==> config.mk <==
export PLATFORM = ihp-sg13g2
export DESIGN_NAME = siso_frame_rx
export DESIGN_NICKNAME = d
export VERILOG_FILES = /design/src/rtl/siso_rx_pkg.sv /design/src/rtl/rx_out_buf.sv /design/src/rtl/siso_frame_rx.sv
export SDC_FILE = /design/constraint.sdc
export NUM_CORES = 1
export LEC_CHECK = 0
export ABC_AREA = 1
export BUFFER_PORTS_ARGS = -buffer_cell sg13g2_buf_2
export CORE_AREA = 18 18 81 84
export DETAILED_ROUTE_END_ITERATION = 10
export DIE_AREA = 0 0 99 102
export PLACE_DENSITY_LB_ADDON = 0.12
export SYNTH_ARGS = -nofsm -noshare
export SYNTH_HDL_FRONTEND = slang
export SYNTH_SLANG_ARGS = --single-unit
==> constraint.sdc <==
create_clock -name clk -period 1.3 [get_ports clk]
set_input_delay 0.065 -clock clk [delete_from_list [all_inputs] [get_ports clk]]
set_output_delay 0.065 -clock clk [all_outputs]
set_load 0.01 [all_outputs]
==> src/rtl/siso_rx_pkg.sv <==
// Shared types and helpers for the framed serial receiver.
package siso_rx_pkg;

    localparam int MAX_DATA_W = 16;

    typedef enum logic [1:0] {
        IDLE   = 2'd0,
        DATA   = 2'd1,
        PARITY = 2'd2,
        STOP   = 2'd3
    } rx_state_t;

    // Returns the even-parity bit for a word (1 when the word has an odd number of ones).
    function automatic logic even_parity(input logic [MAX_DATA_W-1:0] word);
        return ^word;
    endfunction

endpackage

==> src/rtl/rx_out_buf.sv <==
// One-entry valid/ready holding register for received words, with overrun flag.
// Latency: a word offered on in_vld is visible on out_vld/out_dat after one edge.
// Backpressure: never stalls the producer; a word arriving while full and not being drained is dropped and overrun pulses.
module rx_out_buf #(
    parameter int W = 4
) (
    input  logic         clk,
    input  logic         reset,
    input  logic         in_vld,
    input  logic [W-1:0] in_dat,
    input  logic         in_err,
    output logic         out_vld,
    input  logic         out_rdy,
    output logic [W-1:0] out_dat,
    output logic         out_err,
    output logic         overrun
);

    always_ff @(posedge clk) begin
        if (!reset) begin
            out_vld <= 1'b0;
            out_dat <= '0;
            out_err <= 1'b0;
            overrun <= 1'b0;
        end else begin
            overrun <= 1'b0;
            if (in_vld && (!out_vld || out_rdy)) begin
                out_vld <= 1'b1;
                out_dat <= in_dat;
                out_err <= in_err;
            end else if (in_vld) begin
                // Full and not draining: the held word wins, the new one is lost.
                overrun <= 1'b1;
            end else if (out_vld && out_rdy) begin
                out_vld <= 1'b0;
            end
        end
    end

endmodule

==> src/rtl/siso_frame_rx.sv <==
// Framed serial receiver: start bit, DATA_W bits LSB first, optional even parity, stop bit.
// Latency: data_valid rises on the edge that samples a good stop bit (edge 2+DATA_W+PARITY_EN).
// Backpressure: one-entry output buffer; words completing while it is full are dropped with an overrun pulse.
module siso_frame_rx #(
    parameter int DATA_W    = 4,
    parameter bit PARITY_EN = 1'b1
) (
    input  logic              clk,
    input  logic              reset,
    input  logic              serial_in,
    output logic [DATA_W-1:0] data_out,
    output logic              data_valid,
    input  logic              data_ready,
    output logic              parity_err,
    output logic              frame_err,
    output logic              overrun
);

    import siso_rx_pkg::*;

    localparam int CNT_W = $clog2(DATA_W + 1);

    rx_state_t         state;
    rx_state_t         state_nxt;
    logic [CNT_W-1:0]  cnt;
    logic [DATA_W-1:0] shreg;
    logic [DATA_W-1:0] shreg_nxt;
    logic              par_acc;
    logic              last_bit;
    logic              stop_ok;
    logic              stop_bad;

    // Right shift with the new bit entering at the MSB, so the first bit ends in bit 0.
    assign shreg_nxt = (shreg >> 1) | (DATA_W'(serial_in) << (DATA_W - 1));
    assign last_bit  = (cnt == CNT_W'(DATA_W - 1));

    always_ff @(posedge clk) begin
        if (!reset) begin
            state <= IDLE;
        end else begin
            state <= state_nxt;
        end
    end

    always_comb begin
        state_nxt = state;
        stop_ok   = 1'b0;
        stop_bad  = 1'b0;
        case (state)
            IDLE: begin
                if (serial_in) begin
                    state_nxt = DATA;
                end
            end
            DATA: begin
                if (last_bit) begin
                    state_nxt = PARITY_EN ? PARITY : STOP;
                end
            end
            PARITY: begin
                state_nxt = STOP;
            end
            STOP: begin
                // A high stop bit is an error, not the start of the next frame.
                state_nxt = IDLE;
                stop_ok   = ~serial_in;
                stop_bad  = serial_in;
            end
            default: begin
                state_nxt = IDLE;
            end
        endcase
    end

    always_ff @(posedge clk) begin
        if (!reset) begin
            cnt       <= '0;
            shreg     <= '0;
            par_acc   <= 1'b0;
            frame_err <= 1'b0;
        end else begin
            frame_err <= stop_bad;
            case (state)
                IDLE: begin
                    if (serial_in) begin
                        cnt     <= '0;
                        par_acc <= 1'b0;
                    end
                end
                DATA: begin
                    shreg   <= shreg_nxt;
                    cnt     <= cnt + CNT_W'(1);
                    par_acc <= par_acc ^ serial_in;
                end
                PARITY: begin
                    par_acc <= par_acc ^ serial_in;
                end
                default: begin
                end
            endcase
        end
    end

    rx_out_buf #(
        .W (DATA_W)
    ) u_out_buf (
        .clk     (clk),
        .reset   (reset),
        .in_vld  (stop_ok),
        .in_dat  (shreg),
        .in_err  (par_acc & PARITY_EN),
        .out_vld (data_valid),
        .out_rdy (data_ready),
        .out_dat (data_out),
        .out_err (parity_err),
        .overrun (overrun)
    );

endmodule

==> flow_summary.html, run 1 <==
<table>
<tr><th>Metric</th><th>Value</th></tr>
<tr><th colspan="2">Run status</th></tr>
<tr><td>Run status</td><td>complete, no violations</td></tr>
<tr><th colspan="2">Global routing</th></tr>
<tr><td>Maximum number of pins on one net before global-route repair</td><td>9</td></tr>
<tr><td>GRT Util Overall</td><td>3.27%</td></tr>
<tr><td>Overall overflow remaining after global route</td><td>0</td></tr>
<tr><td>Antenna violations before repair</td><td>0</td></tr>
<tr><td>Vias in the first global route</td><td>610</td></tr>
<tr><td>Global-route wire length before repair</td><td>3.41 mm</td></tr>
<tr><th colspan="2">Clock tree</th></tr>
<tr><td>Clk sink count</td><td>18</td></tr>
<tr><td>Cells resized by post-CTS repair</td><td>0</td></tr>
<tr><td>CTS tree</td><td>built</td></tr>
<tr><td>Clock transition at the registers of the reported paths</td><td>0.06 ns</td></tr>
<tr><td>Setup Fix Bufs, Post-CTS</td><td>0</td></tr>
<tr><td>Clock latency on the worst-skew pair</td><td>0.19 ns</td></tr>
<tr><td>CTS Root Cell</td><td>buf_2</td></tr>
<tr><td>CTS HTree Levels</td><td>2</td></tr>
<tr><td>Clock buffer count from CTS</td><td>5</td></tr>
<tr><td>Post-cts hold buffer count</td><td>0</td></tr>
<tr><td>Buffer levels on the longest clock path</td><td>2</td></tr>
<tr><th colspan="2">Power</th></tr>
<tr><td>PwrDens</td><td>627 nW/µm²</td></tr>
<tr><td>Reg power frac</td><td>73.7%</td></tr>
<tr><td>Sw power</td><td>0.193 mW</td></tr>
<tr><td>Int Power</td><td>0.904 mW</td></tr>
<tr><td>Net switching share of the total power</td><td>17.6%</td></tr>
<tr><td>LEAKAGE</td><td>145 nW</td></tr>
<tr><td>Portion of total power attributed to combinational logic</td><td>7.7%</td></tr>
<tr><td>Clock power frac</td><td>18.6%</td></tr>
<tr><td>VDD IR-drop max</td><td>4.27 mV</td></tr>
<tr><td>Power consumption</td><td>1.10 mW</td></tr>
<tr><th colspan="2">Floorplanning</th></tr>
<tr><td>Top-level port count</td><td>12</td></tr>
<tr><td>Die Wd</td><td>99 µm</td></tr>
<tr><td>Inserted tap cell count</td><td>0</td></tr>
<tr><td>Die height</td><td>102 µm</td></tr>
<tr><td>Row cnt</td><td>17</td></tr>
<tr><td>Core area</td><td>4010 µm²</td></tr>
<tr><td>Total Die Area</td><td>10100 µm²</td></tr>
<tr><td>Initial core utilization</td><td>36.7%</td></tr>
<tr><th colspan="2">Synth</th></tr>
<tr><td>Cell taking the most area after synthesis</td><td>dfrbpq_1</td></tr>
<tr><td>Number of standard cells after synthesis</td><td>93</td></tr>
<tr><td>Post-synthesis sequential area ratio</td><td>59.9%</td></tr>
<tr><td>Avg Cell Area, Syn</td><td>15.8 µm²</td></tr>
<tr><td>Seq cells post-synth</td><td>18</td></tr>
<tr><td>Synthesis warning total</td><td>1</td></tr>
<tr><td>Cell area after technology mapping</td><td>1470 µm²</td></tr>
<tr><td>Portion of synthesized cell area occupied by the leading cell type</td><td>59.9%</td></tr>
<tr><td>Distinct cell type count of the synthesized netlist</td><td>14</td></tr>
<tr><td>Biggest area contributors in the synthesized netlist</td><td>dfrbpq_1, nand2_1, nor2_1</td></tr>
<tr><th colspan="2">Critical path</th></tr>
<tr><td>WP data required</td><td>1.38 ns</td></tr>
<tr><td>Endpoint of the lowest-slack register-to-register path</td><td>u_out_buf.out_dat[1]</td></tr>
<tr><td>CP Max Fanout</td><td>7</td></tr>
<tr><td>CP Data Arrival Time</td><td>1.02 ns</td></tr>
<tr><td>Start of the worst register-to-register path</td><td>state[1]</td></tr>
<tr><td>Type of destination of the critical path</td><td>flop</td></tr>
<tr><td>Critical path start-end classification</td><td>flop to flop</td></tr>
<tr><td>Kind of start point of the critical path</td><td>flop</td></tr>
<tr><td>Launching element of the worst setup path</td><td>state[1]</td></tr>
<tr><td>Worst R2R Setup Slack</td><td>0.36 ns</td></tr>
<tr><td>R2R cell count</td><td>6</td></tr>
<tr><td>End of the critical path</td><td>u_out_buf.out_dat[1]</td></tr>
<tr><th colspan="2">Detailed routing</th></tr>
<tr><td>Iteration-0 DRC Markers</td><td>15</td></tr>
<tr><td>Amount of wire on Metal4 after detailed routing</td><td>18 µm</td></tr>
<tr><td>Residual antenna-violating net count after detailed routing</td><td>0</td></tr>
<tr><td>Final WL</td><td>2.09 mm</td></tr>
<tr><td>Metal3 Routed Length</td><td>973 µm</td></tr>
<tr><td>Average wire length per cell after detail routing</td><td>16.2 µm</td></tr>
<tr><td>Vias after detailed routing</td><td>618</td></tr>
<tr><td>TritonRoute pass-1 iters</td><td>4</td></tr>
<tr><td>DRC</td><td>0</td></tr>
<tr><td>Vias per cell</td><td>4.79</td></tr>
<tr><td>Routed Metal2 length</td><td>1.10 mm</td></tr>
<tr><th colspan="2">Place</th></tr>
<tr><td>Half-perimeter wire length of the detailed placement result</td><td>1.58 mm</td></tr>
<tr><td>Final weighted congestion in routability-driven placement</td><td>0.436</td></tr>
<tr><td># port buffers</td><td>11</td></tr>
<tr><th colspan="2">Layout</th></tr>
<tr><td>Post-layout nets</td><td>133</td></tr>
<tr><td>Antenna Cells</td><td>0</td></tr>
<tr><td>Share of layout cells above drive strength 1</td><td>14.0%</td></tr>
<tr><td>Area added between synthesis and finish</td><td>18.8%</td></tr>
<tr><td>Layout fillers</td><td>258</td></tr>
<tr><th colspan="2">STA</th></tr>
<tr><td>Transition time at the pin with the least slew margin</td><td>0.162 ns</td></tr>
<tr><td>Tightest slew margin relative to the limit</td><td>93.5%</td></tr>
<tr><td>Pins over their fanout limit</td><td>0</td></tr>
<tr><td>Crit share post-route</td><td>72.3%</td></tr>
<tr><td>Count of final max-slew check failures</td><td>0</td></tr>
<tr><td>Number of hold violations in the final report</td><td>0</td></tr>
<tr><td>Min Clock Period, post-route</td><td>0.940 ns</td></tr>
<tr><td>Max Clock Freq</td><td>1060 MHz</td></tr>
<tr><td>Final worst clock skew</td><td>0.00829 ns</td></tr>
<tr><td>Final setup violation count</td><td>0</td></tr>
<tr><td>Accumulated negative setup slack</td><td>0 ns</td></tr>
<tr><td>RSZ-0062 raised after global routing</td><td>no</td></tr>
<tr><th colspan="2">Worst hold path</th></tr>
<tr><td>Hold Path Stages</td><td>3</td></tr>
<tr><td>Path category of the worst min-delay check</td><td>input port to flop</td></tr>
<tr><th colspan="2">Run</th></tr>
<tr><td>Max-cap violation count</td><td>0</td></tr>
</table>
==> cell usage in the layout (no fill, tap or decap), drive strengths merged <==
master,synthesis,final
inv,11,13
dfrbpq,18,18
nand3,3,3
nor2,14,14
buf,2,19
tiehi,1,18
nor3,3,3
nor2b,3,3
o21ai,8,8
a21oi,10,10
nand2,20,20
==> Yosys cell counts <==
| cell type | n |
|---|---|
| inv_4 | 1 |
| nor3_1 | 3 |
| inv_1 | 10 |
| nor2_1 | 14 |
| nand2_1 | 20 |
| nand3_1 | 3 |
| dfrbpq_1 | 18 |
| nor2b_2 | 1 |
| o21ai_1 | 8 |
| a21oi_1 | 10 |
| nor2b_1 | 2 |
| tiehi | 1 |
| buf_2 | 1 |
| buf_4 | 1 |
==> per-stage QoR <==
step | hold WS, ns | util [%] | instances | setup WS (ns) | instance area, µm²
after floorplan | 0.149 | - | 110 | 0.566 | 1600
after global placement | 0.271 | 42.3 | 122 | 0.377 | 1690
after detailed placement | 0.268 | 42.3 | 122 | 0.368 | 1690
after CTS | 0.0631 | 43.7 | 129 | 0.342 | 1750
after global routing | 0.0614 | 43.7 | 129 | 0.217 | 1750
final | 0.0739 | 43.7 | 129 | 0.360 | 1750
==> kinds of logic after synthesis <==
logic type      after synthesis  share of synthesized area (%)
compound gates               18                           11.1
flops                        18                           59.9
simple gates                 43                           22.5
other cells                   1                          0.493
buf+inv                      13                           6.03
==> sequential cells by signal, indices dropped and copies added (netlist names) <==
register,cells
u_out_buf.out_vld,1
shreg,4
u_out_buf.out_err,1
par_acc,1
u_out_buf.out_dat,4
u_out_buf.overrun,1
cnt,3
state,2
frame_err,1
==> cell type report <==
class	count	area (µm²)	share of cell area, %
clock buffers	5	45.4	2.59
clock inverters	2	10.9	0.622
inverters	11	65.3	3.73
multi-input cells	61	495	28.3
flip-flops and latches	18	882	50.4
tie cells	18	131	7.46
repair buffers	14	122	6.94
==> worst min path at each step <==
stage | from | endpoint
floorplan | serial_in | frame_err
global placement | serial_in | frame_err
detailed placement | serial_in | frame_err
CTS | serial_in | frame_err
global route | serial_in | frame_err
finish | serial_in | frame_err
==> metal layers <==
layer	track usage (%)	up-vias	share of wire [%]
Metal5	0	-	0
Metal4	0	0	0.86
Metal3	5.83	7	47
Metal2	7.38	251	53
Metal1	-	360	-
==> worst max-delay path, cell delays in order, from the launching register on <==
cell      delay (ns)
dfrbpq_1        0.24
nand3_1         0.17
nor2b_2         0.11
buf_1           0.17
nand2_1         0.08
nand2_1         0.04
nor2_1          0.03
==> power groups by stage <==
stage	Sequential, mW	Combinational [mW]	Clock [mW]
final	0.809	0.0849	0.204
after global routing	0.810	0.0967	0.238
after CTS	0.808	0.0846	0.215
after detailed placement	0.821	0.0842	0
after global placement	0.821	0.0844	0
after floorplan	0.818	0.0638	0
Power figures use the tool's default switching activity.
==> run 2: changes to the inputs <==
==> constraint.sdc (replaced) <==
create_clock -name clk -period 0.8 [get_ports clk]
set_input_delay 0.04 -clock clk [delete_from_list [all_inputs] [get_ports clk]]
set_output_delay 0.04 -clock clk [all_outputs]
set_load 0.01 [all_outputs]
==> flow_summary.html, run 2 (synthesis results as in run 1) <==
<table>
<tr><th>Metric</th><th>Value</th></tr>
<tr><th colspan="2">Layout</th></tr>
<tr><td>Share of layout cells above drive strength 1</td><td>25.5% (was 14.0%)</td></tr>
<tr><td>Antenna Cells</td><td>0 (unchanged)</td></tr>
<tr><td>Most common cell after layout, fill and taps aside</td><td>tiehi (was nand2_1)</td></tr>
<tr><td>Top library cells by usage in the layout, fill and taps aside</td><td>tiehi, buf_2, dfrbpq_1 (was nand2_1, dfrbpq_1, tiehi)</td></tr>
<tr><td>Post-layout nets</td><td>141 (was 133)</td></tr>
<tr><td>Area of all placed cells without fillers</td><td>1890 µm² (was 1750 µm²)</td></tr>
<tr><td>Layout fillers</td><td>245 (was 258)</td></tr>
<tr><td>Area added between synthesis and finish</td><td>28.6% (was 18.8%)</td></tr>
<tr><td>Largest registers</td><td>shreg x4, u_out_buf.out_dat x4, cnt x3 (unchanged)</td></tr>
<tr><th colspan="2">STA</th></tr>
<tr><td>Worst hold margin</td><td>0.0462 ns (was 0.0739 ns)</td></tr>
<tr><td>Crit share post-route</td><td>97.2% (was 72.3%)</td></tr>
<tr><td>Final setup violation count</td><td>0 (unchanged)</td></tr>
<tr><td>Transition time at the pin with the least slew margin</td><td>0.160 ns (was 0.162 ns)</td></tr>
<tr><td>Final worst clock skew</td><td>0.00470 ns (was 0.00829 ns)</td></tr>
<tr><td>RSZ-0062 raised after global routing</td><td>yes (was no)</td></tr>
<tr><td>Min Clock Period, post-route</td><td>0.778 ns (was 0.940 ns)</td></tr>
<tr><td>Tightest slew margin relative to the limit</td><td>93.6% (was 93.5%)</td></tr>
<tr><td>Accumulated negative setup slack</td><td>0 ns (unchanged)</td></tr>
<tr><td>Count of final max-slew check failures</td><td>0 (unchanged)</td></tr>
<tr><td>Number of hold violations in the final report</td><td>0 (unchanged)</td></tr>
<tr><td>Max Clock Freq</td><td>1290 MHz (was 1060 MHz)</td></tr>
<tr><td>Pins over their fanout limit</td><td>0 (unchanged)</td></tr>
<tr><th colspan="2">Detailed routing</th></tr>
<tr><td>Residual antenna-violating net count after detailed routing</td><td>0 (unchanged)</td></tr>
<tr><td>DRC</td><td>0 (unchanged)</td></tr>
<tr><td>Vias after detailed routing</td><td>626 (was 618)</td></tr>
<tr><td>TritonRoute pass-1 iters</td><td>4 (unchanged)</td></tr>
<tr><td>Vias per cell</td><td>4.57 (was 4.79)</td></tr>
<tr><td>Average wire length per cell after detail routing</td><td>15.3 µm (was 16.2 µm)</td></tr>
<tr><td>Iteration-0 DRC Markers</td><td>27 (was 15)</td></tr>
<tr><td>Final WL</td><td>2.10 mm (was 2.09 mm)</td></tr>
<tr><th colspan="2">Place</th></tr>
<tr><td># port buffers</td><td>11 (unchanged)</td></tr>
<tr><td>Half-perimeter wire length of the detailed placement result</td><td>1.60 mm (was 1.58 mm)</td></tr>
<tr><td>Final weighted congestion in routability-driven placement</td><td>0.436 (unchanged)</td></tr>
<tr><td>Dpl cell area</td><td>1740 µm² (was 1690 µm²)</td></tr>
<tr><th colspan="2">Critical path</th></tr>
<tr><td>R2R cell count</td><td>6 (unchanged)</td></tr>
<tr><td>Critical path start-end classification</td><td>flop to flop (unchanged)</td></tr>
<tr><td>Kind of start point of the critical path</td><td>flop (unchanged)</td></tr>
<tr><td>WP data required</td><td>0.88 ns (was 1.38 ns)</td></tr>
<tr><td>CP Max Fanout</td><td>4 (was 7)</td></tr>
<tr><td>CP Data Arrival Time</td><td>0.85 ns (was 1.02 ns)</td></tr>
<tr><td>Type of destination of the critical path</td><td>flop (unchanged)</td></tr>
<tr><th colspan="2">Clock tree</th></tr>
<tr><td>Clock buffer count from CTS</td><td>5 (unchanged)</td></tr>
<tr><td>CTS Root Cell</td><td>buf_2 (unchanged)</td></tr>
<tr><td>Clock latency on the worst-skew pair</td><td>0.19 ns (about the same)</td></tr>
<tr><td>Post-cts hold buffer count</td><td>0 (unchanged)</td></tr>
<tr><td>CTS HTree Levels</td><td>2 (unchanged)</td></tr>
<tr><td>CTS tree</td><td>built (unchanged)</td></tr>
<tr><td>Buffer levels on the longest clock path</td><td>2 (unchanged)</td></tr>
<tr><td>Clock transition at the registers of the reported paths</td><td>0.06 ns (about the same)</td></tr>
<tr><td>Clk sink count</td><td>18 (unchanged)</td></tr>
<tr><th colspan="2">Global routing</th></tr>
<tr><td>Global-route wire length before repair</td><td>3.64 mm (was 3.41 mm)</td></tr>
<tr><td>Vias in the first global route</td><td>659 (was 610)</td></tr>
<tr><td>GRT Util Overall</td><td>3.43% (was 3.27%)</td></tr>
<tr><td>Antenna violations before repair</td><td>0 (unchanged)</td></tr>
<tr><td>Overall overflow remaining after global route</td><td>0 (unchanged)</td></tr>
<tr><td>Maximum number of pins on one net before global-route repair</td><td>9 (unchanged)</td></tr>
<tr><th colspan="2">Run</th></tr>
<tr><td>Max-cap violation count</td><td>0 (unchanged)</td></tr>
<tr><th colspan="2">Power</th></tr>
<tr><td>VDD IR-drop max</td><td>3.37 mV (was 4.27 mV)</td></tr>
<tr><td>PwrDens</td><td>956 nW/µm² (was 627 nW/µm²)</td></tr>
<tr><td>LEAKAGE</td><td>139 nW (was 145 nW)</td></tr>
<tr><th colspan="2">Floorplanning</th></tr>
<tr><td>Initial core utilization</td><td>36.7% (unchanged)</td></tr>
<tr><td>Top-level port count</td><td>12 (unchanged)</td></tr>
<tr><td>Row cnt</td><td>17 (unchanged)</td></tr>
<tr><td>Die Wd</td><td>99 µm (unchanged)</td></tr>
<tr><td>Total Die Area</td><td>10100 µm² (unchanged)</td></tr>
<tr><td>Inserted tap cell count</td><td>0 (unchanged)</td></tr>
<tr><td>Die height</td><td>102 µm (unchanged)</td></tr>
<tr><td>Core area</td><td>4010 µm² (unchanged)</td></tr>
<tr><th colspan="2">Run status</th></tr>
<tr><td>Run status</td><td>complete, no violations (unchanged)</td></tr>
<tr><th colspan="2">Worst hold path</th></tr>
<tr><td>Hold Path Stages</td><td>3 (unchanged)</td></tr>
<tr><td>Path category of the worst min-delay check</td><td>input port to flop (unchanged)</td></tr>
</table>
-- run 2: cell types whose count changed in the layout (fill, tap and decap cells not counted), moves of 2 or more --
| cell | change |
|---|---|
| buf_8 | +2 |
| dfrbpq_1 | -2 |
| nand2_1 | -8 |
| nand2_2 | +8 |
| nor2_1 | -3 |
| dfrbpq_2 | +2 |
| buf_1 | +4 |
| nor2_2 | +3 |
-- run 2: worst paths after layout --
check	slack (ns)	endpoint	from
worst max-delay path	0.02	u_out_buf.out_dat[3]	state[0]
worst min-delay path	0.05	frame_err	serial_in
worst max register to register	0.02	u_out_buf.out_dat[3]	state[0]
worst min register to register	0.30	par_acc	par_acc
-- run 2: timing repair --
action,4_1_cts,5_1_grt
setup buffers,0,3
gates resized for setup,0,17
endpoints found under the setup margin,0,11
-- run 2: power breakdown --
part           internal (mW)  switching [mW]  total [mW]
registers               1.29          0.0215        1.31
logic                 0.0726           0.104       0.176
clock network          0.131           0.189       0.320
total                   1.50           0.314        1.81
-- run 2: worst max-delay path, cell delays in order (launching register included) --
cell,delay [ns]
dfrbpq_2,0.20
nand3_1,0.13
nor2b_2,0.12
buf_8,0.11
nand2_2,0.04
nand2_2,0.04
nor2_2,0.03
-- run 2: routing by layer --
layer / vias up / GRT usage [%] / routed length, µm
Metal4: 0 / 0 / 6
Metal3: 2 / 5.65 / 924
Metal2: 246 / 8.32 / 1170
Metal1: 378 / - / -
Metal5: - / 0 / 0
-- run 2: layout make-up --
class / instances / area, µm² / area share (%)
Sequential cell: 18 / 885 / 46.7
Multi-Input combinational cell: 61 / 535 / 28.3
Timing Repair Buffer: 22 / 221 / 11.7
Tie cell: 18 / 131 / 6.90
Inverter: 11 / 65.3 / 3.45
Clock buffer: 5 / 45.4 / 2.39
Clock inverter: 2 / 10.9 / 0.575
-- run 2: through the flow --
stage	power [mW]	std cells	utilization, %	worst slack [ns]
2_1_floorplan	1.43	110	-	0.0658
3_3_place_gp	1.48	127	43.3	0.0524
3_5_place_dp	1.48	127	43.3	0.0358
4_1_cts	1.81	134	44.7	0.0184
5_1_grt	1.91	137	47.2	-0.0605
6_report	1.81	137	47.2	0.0224
==> run 3: changes to the inputs <==
--- a/config.mk
+++ b/config.mk
@@ -5,7 +5,6 @@
 export SDC_FILE = /design/constraint.sdc
 export NUM_CORES = 1
 export LEC_CHECK = 0
-export ABC_AREA = 1
 export BUFFER_PORTS_ARGS = -buffer_cell sg13g2_buf_2
 export CORE_AREA = 18 18 81 84
 export DETAILED_ROUTE_END_ITERATION = 10
==> flow_summary.html, run 3 <==
<table>
<tr><th>Metric</th><th>Value</th></tr>
<tr><th colspan="2">Floorplanning</th></tr>
<tr><td>Top-level port count</td><td>12 (unchanged)</td></tr>
<tr><td>Core area</td><td>4010 µm² (unchanged)</td></tr>
<tr><td>Total Die Area</td><td>10100 µm² (unchanged)</td></tr>
<tr><td>Initial core utilization</td><td>40.9% (was 36.7%)</td></tr>
<tr><td>Row cnt</td><td>17 (unchanged)</td></tr>
<tr><td>Inserted tap cell count</td><td>0 (unchanged)</td></tr>
<tr><td>Die Wd</td><td>99 µm (unchanged)</td></tr>
<tr><td>Die height</td><td>102 µm (unchanged)</td></tr>
<tr><th colspan="2">Synth</th></tr>
<tr><td>Seq cells post-synth</td><td>18 (unchanged)</td></tr>
<tr><td>Post-synthesis sequential area ratio</td><td>53.8% (was 59.9%)</td></tr>
<tr><td>Biggest area contributors in the synthesized netlist</td><td>dfrbpq_1, and2_1, mux2_1 (was dfrbpq_1, nand2_1, nor2_1)</td></tr>
<tr><td>Simple-gate portion of the synthesized area</td><td>22.5% (about the same)</td></tr>
<tr><td>Synthesis warning total</td><td>1 (unchanged)</td></tr>
<tr><td>Most common flop cell mapped by yosys</td><td>dfrbpq_1 (unchanged)</td></tr>
<tr><td>Cell area after technology mapping</td><td>1640 µm² (was 1470 µm²)</td></tr>
<tr><td>Compound-cell area share of the yosys netlist</td><td>8.96% (was 11.1%)</td></tr>
<tr><td>Area share of xor/xnor cells in the synthesized design</td><td>0.885% (was 0%)</td></tr>
<tr><td>Number of standard cells after synthesis</td><td>92 (was 93)</td></tr>
<tr><td>Avg Cell Area, Syn</td><td>17.8 µm² (was 15.8 µm²)</td></tr>
<tr><td>Portion of synthesized cell area occupied by the leading cell type</td><td>53.8% (was 59.9%)</td></tr>
<tr><td>Most numerous cell in the Yosys netlist</td><td>dfrbpq_1 (was nand2_1)</td></tr>
<tr><td>Multiplexer area fraction after synthesis</td><td>6.64% (was 0%)</td></tr>
<tr><td>Cell taking the most area after synthesis</td><td>dfrbpq_1 (unchanged)</td></tr>
<tr><td>Most frequent cells after synthesis</td><td>dfrbpq_1, and2_1, a21oi_1, nand2_1 (was nand2_1, dfrbpq_1, nor2_1, a21oi_1, inv_1)</td></tr>
<tr><td>Largest family of logic cells by synthesized area</td><td>simple AND/OR/NAND/NOR gates (unchanged)</td></tr>
<tr><td>Distinct cell type count of the synthesized netlist</td><td>24 (was 14)</td></tr>
<tr><th colspan="2">Layout</th></tr>
<tr><td>Area added between synthesis and finish</td><td>20.4% (was 28.6%)</td></tr>
<tr><td>Antenna Cells</td><td>0 (unchanged)</td></tr>
<tr><td>Number of non-filler instances in the completed layout</td><td>132 (was 137)</td></tr>
<tr><td>Post-layout nets</td><td>136 (was 141)</td></tr>
<tr><td>Sequential cell area</td><td>885 µm² (unchanged)</td></tr>
<tr><td>Core utilization of the finished layout</td><td>49.2% (was 47.2%)</td></tr>
<tr><td>Largest registers</td><td>shreg x4, u_out_buf.out_dat x4, cnt x3 (unchanged)</td></tr>
<tr><td>Top library cells by usage in the layout, fill and taps aside</td><td>tiehi, buf_2, dfrbpq_1 (unchanged)</td></tr>
<tr><td>Footprint of the multi-input gates</td><td>640 µm² (was 535 µm²)</td></tr>
<tr><td>Area of all placed cells without fillers</td><td>1970 µm² (was 1890 µm²)</td></tr>
<tr><td>Share of layout cells above drive strength 1</td><td>18.9% (was 25.5%)</td></tr>
<tr><td>Most common cell after layout, fill and taps aside</td><td>tiehi (unchanged)</td></tr>
<tr><td>Layout fillers</td><td>251 (was 245)</td></tr>
<tr><th colspan="2">Global routing</th></tr>
<tr><td>Global-route wire length before repair</td><td>3.80 mm (was 3.64 mm)</td></tr>
<tr><td>GRT Util Overall</td><td>3.62% (was 3.43%)</td></tr>
<tr><td>Overall overflow remaining after global route</td><td>0 (unchanged)</td></tr>
<tr><td>Antenna violations before repair</td><td>0 (unchanged)</td></tr>
<tr><td>Maximum number of pins on one net before global-route repair</td><td>9 (unchanged)</td></tr>
<tr><td>Vias in the first global route</td><td>657 (was 659)</td></tr>
<tr><th colspan="2">STA</th></tr>
<tr><td>Final worst clock skew</td><td>0.0166 ns (was 0.00470 ns)</td></tr>
<tr><td>Count of final max-slew check failures</td><td>0 (unchanged)</td></tr>
<tr><td>Accumulated negative setup slack</td><td>0 ns (unchanged)</td></tr>
<tr><td>Max Clock Freq</td><td>1320 MHz (was 1290 MHz)</td></tr>
<tr><td>Tightest slew margin relative to the limit</td><td>94.3% (was 93.6%)</td></tr>
<tr><td>Min Clock Period, post-route</td><td>0.759 ns (was 0.778 ns)</td></tr>
<tr><td>Worst hold margin</td><td>0.0259 ns (was 0.0462 ns)</td></tr>
<tr><td>Pins over their fanout limit</td><td>0 (unchanged)</td></tr>
<tr><td>Final setup violation count</td><td>0 (unchanged)</td></tr>
<tr><td>Number of hold violations in the final report</td><td>0 (unchanged)</td></tr>
<tr><td>Crit share post-route</td><td>94.9% (was 97.2%)</td></tr>
<tr><td>Transition time at the pin with the least slew margin</td><td>0.144 ns (was 0.160 ns)</td></tr>
<tr><td>Min setup slack post-route</td><td>0.0410 ns (was 0.0224 ns)</td></tr>
<tr><th colspan="2">Power</th></tr>
<tr><td>Net switching share of the total power</td><td>16.0% (was 17.4%)</td></tr>
<tr><td>LEAKAGE</td><td>134 nW (was 139 nW)</td></tr>
<tr><td>VDD IR-drop max</td><td>4.65 mV (was 3.37 mV)</td></tr>
<tr><td>Power consumption</td><td>1.68 mW (was 1.81 mW)</td></tr>
<tr><td>Clock power frac</td><td>20.2% (was 17.7%)</td></tr>
<tr><td>Sw power</td><td>0.269 mW (was 0.314 mW)</td></tr>
<tr><td>Reg power frac</td><td>73.7% (was 72.6%)</td></tr>
<tr><td>PwrDens</td><td>853 nW/µm² (was 956 nW/µm²)</td></tr>
<tr><td>Portion of total power attributed to combinational logic</td><td>6.1% (was 9.7%)</td></tr>
<tr><td>Int Power</td><td>1.42 mW (was 1.50 mW)</td></tr>
<tr><th colspan="2">Clock tree</th></tr>
<tr><td>CTS Root Cell</td><td>buf_2 (unchanged)</td></tr>
<tr><td>Clock transition at the registers of the reported paths</td><td>0.07 ns (was 0.06 ns)</td></tr>
<tr><td>Clk sink count</td><td>18 (unchanged)</td></tr>
<tr><td>Clock buffer count from CTS</td><td>5 (unchanged)</td></tr>
<tr><td>CTS tree</td><td>built (unchanged)</td></tr>
<tr><td>Buffer levels on the longest clock path</td><td>2 (unchanged)</td></tr>
<tr><td>CTS HTree Levels</td><td>2 (unchanged)</td></tr>
<tr><td>Clock latency on the worst-skew pair</td><td>0.20 ns (was 0.19 ns)</td></tr>
<tr><th colspan="2">Critical path</th></tr>
<tr><td>WP data required</td><td>0.87 ns (was 0.88 ns)</td></tr>
<tr><td>CP Data Arrival Time</td><td>0.83 ns (was 0.85 ns)</td></tr>
<tr><td>Critical path start-end classification</td><td>flop to flop (unchanged)</td></tr>
<tr><td>CP Max Fanout</td><td>5 (was 4)</td></tr>
<tr><td>Type of destination of the critical path</td><td>flop (unchanged)</td></tr>
<tr><td>Worst R2R Setup Slack</td><td>0.04 ns (was 0.02 ns)</td></tr>
<tr><td>Kind of start point of the critical path</td><td>flop (unchanged)</td></tr>
<tr><th colspan="2">Run status</th></tr>
<tr><td>Run status</td><td>complete, no violations (unchanged)</td></tr>
<tr><th colspan="2">Detailed routing</th></tr>
<tr><td>DRC</td><td>0 (unchanged)</td></tr>
<tr><td>Routed Metal2 length</td><td>1.29 mm (was 1.17 mm)</td></tr>
<tr><td>Final WL</td><td>2.34 mm (was 2.10 mm)</td></tr>
<tr><td>Vias per cell</td><td>4.90 (was 4.57)</td></tr>
<tr><td>Vias after detailed routing</td><td>647 (was 626)</td></tr>
<tr><td>Residual antenna-violating net count after detailed routing</td><td>0 (unchanged)</td></tr>
<tr><td>TritonRoute pass-1 iters</td><td>4 (unchanged)</td></tr>
<tr><td>Average wire length per cell after detail routing</td><td>17.7 µm (was 15.3 µm)</td></tr>
<tr><td>Metal3 Routed Length</td><td>1.04 mm (was 924 µm)</td></tr>
<tr><td>Iteration-0 DRC Markers</td><td>17 (was 27)</td></tr>
<tr><td>Amount of wire on Metal4 after detailed routing</td><td>13 µm (was 6 µm)</td></tr>
<tr><th colspan="2">Place</th></tr>
<tr><td>Dpl cell area</td><td>1890 µm² (was 1740 µm²)</td></tr>
<tr><td>Dpl ws</td><td>0.0104 ns (was 0.0358 ns)</td></tr>
<tr><td>Half-perimeter wire length of the detailed placement result</td><td>1.72 mm (was 1.60 mm)</td></tr>
<tr><td># port buffers</td><td>11 (unchanged)</td></tr>
<tr><td>Placed Cells</td><td>123 (was 127)</td></tr>
<tr><td>Final weighted congestion in routability-driven placement</td><td>0.436 (unchanged)</td></tr>
<tr><th colspan="2">Worst hold path</th></tr>
<tr><td>Path category of the worst min-delay check</td><td>input port to flop (unchanged)</td></tr>
<tr><th colspan="2">Run</th></tr>
<tr><td>Max-cap violation count</td><td>0 (unchanged)</td></tr>
</table>
[run 3: cell types whose count changed after synthesis, sizes merged, moves of 4 or more]
cell / delta
nand2: -11
and2: +12
buf: +4
nand2b: +7
nor2: -13
mux2: +6
inv: -7
[run 3: area by class of cell]
cell class / instances / share of cell area [%]
sequential: 18 / 44.9
multi-input combinational: 63 / 32.4
timing repair buffer: 22 / 12.1
tie: 18 / 6.62
clock buffer: 5 / 2.30
inverter: 4 / 1.10
clock inverter: 2 / 0.551
[run 3: repair_timing]
action / 4_1_cts / 5_1_grt
pin swaps: 0 / 1
hold buffers: 1 / 0
setup buffers: 0 / 1
endpoints found under the hold margin: 1 / 0
gates resized for setup: 1 / 2
endpoints found under the setup margin: 5 / 9
[run 3: routing by layer]
layer / vias up / GRT usage (%) / share of wire (%)
Metal3: 6 / 5.95 / 44
Metal1: 374 / - / -
Metal2: 267 / 8.79 / 55
Metal4: 0 / 0 / 0.56
Metal5: - / 0 / 0
[run 3: worst paths after layout]
kind,start,to,cells after the start
min,serial_in,frame_err,3
min reg2reg,par_acc,par_acc,2
max,u_out_buf.out_vld,u_out_buf.out_dat[1],3
max reg2reg,u_out_buf.out_vld,u_out_buf.out_dat[1],3
[run 3: cell families (layout without fill, tap and decap cells)]
logic type / Yosys count / count (layout)
buffers and inverters: 10 / 33
DFF: 18 / 18
muxes: 6 / 6
other: 1 / 18
AOI/OAI and AO/OA: 16 / 16
and+or+nand+nor: 40 / 40
xor gates and xnor gates: 1 / 1
[run 3: power groups by stage]
stage / registers (mW) / logic [mW] / clock network [mW]
2_1_floorplan: 1.26 / 0.0732 / 0
3_3_place_gp: 1.26 / 0.0994 / 0
3_5_place_dp: 1.26 / 0.0995 / 0
4_1_cts: 1.24 / 0.103 / 0.353
5_1_grt: 1.24 / 0.117 / 0.391
6_report: 1.24 / 0.104 / 0.340
[run 3: worst max-delay path: stages (launching register included)]
cell and delay, ns:
dfrbpq_2 0.20, nand2b_2 0.03, and4_2 0.24, mux2_1 0.18
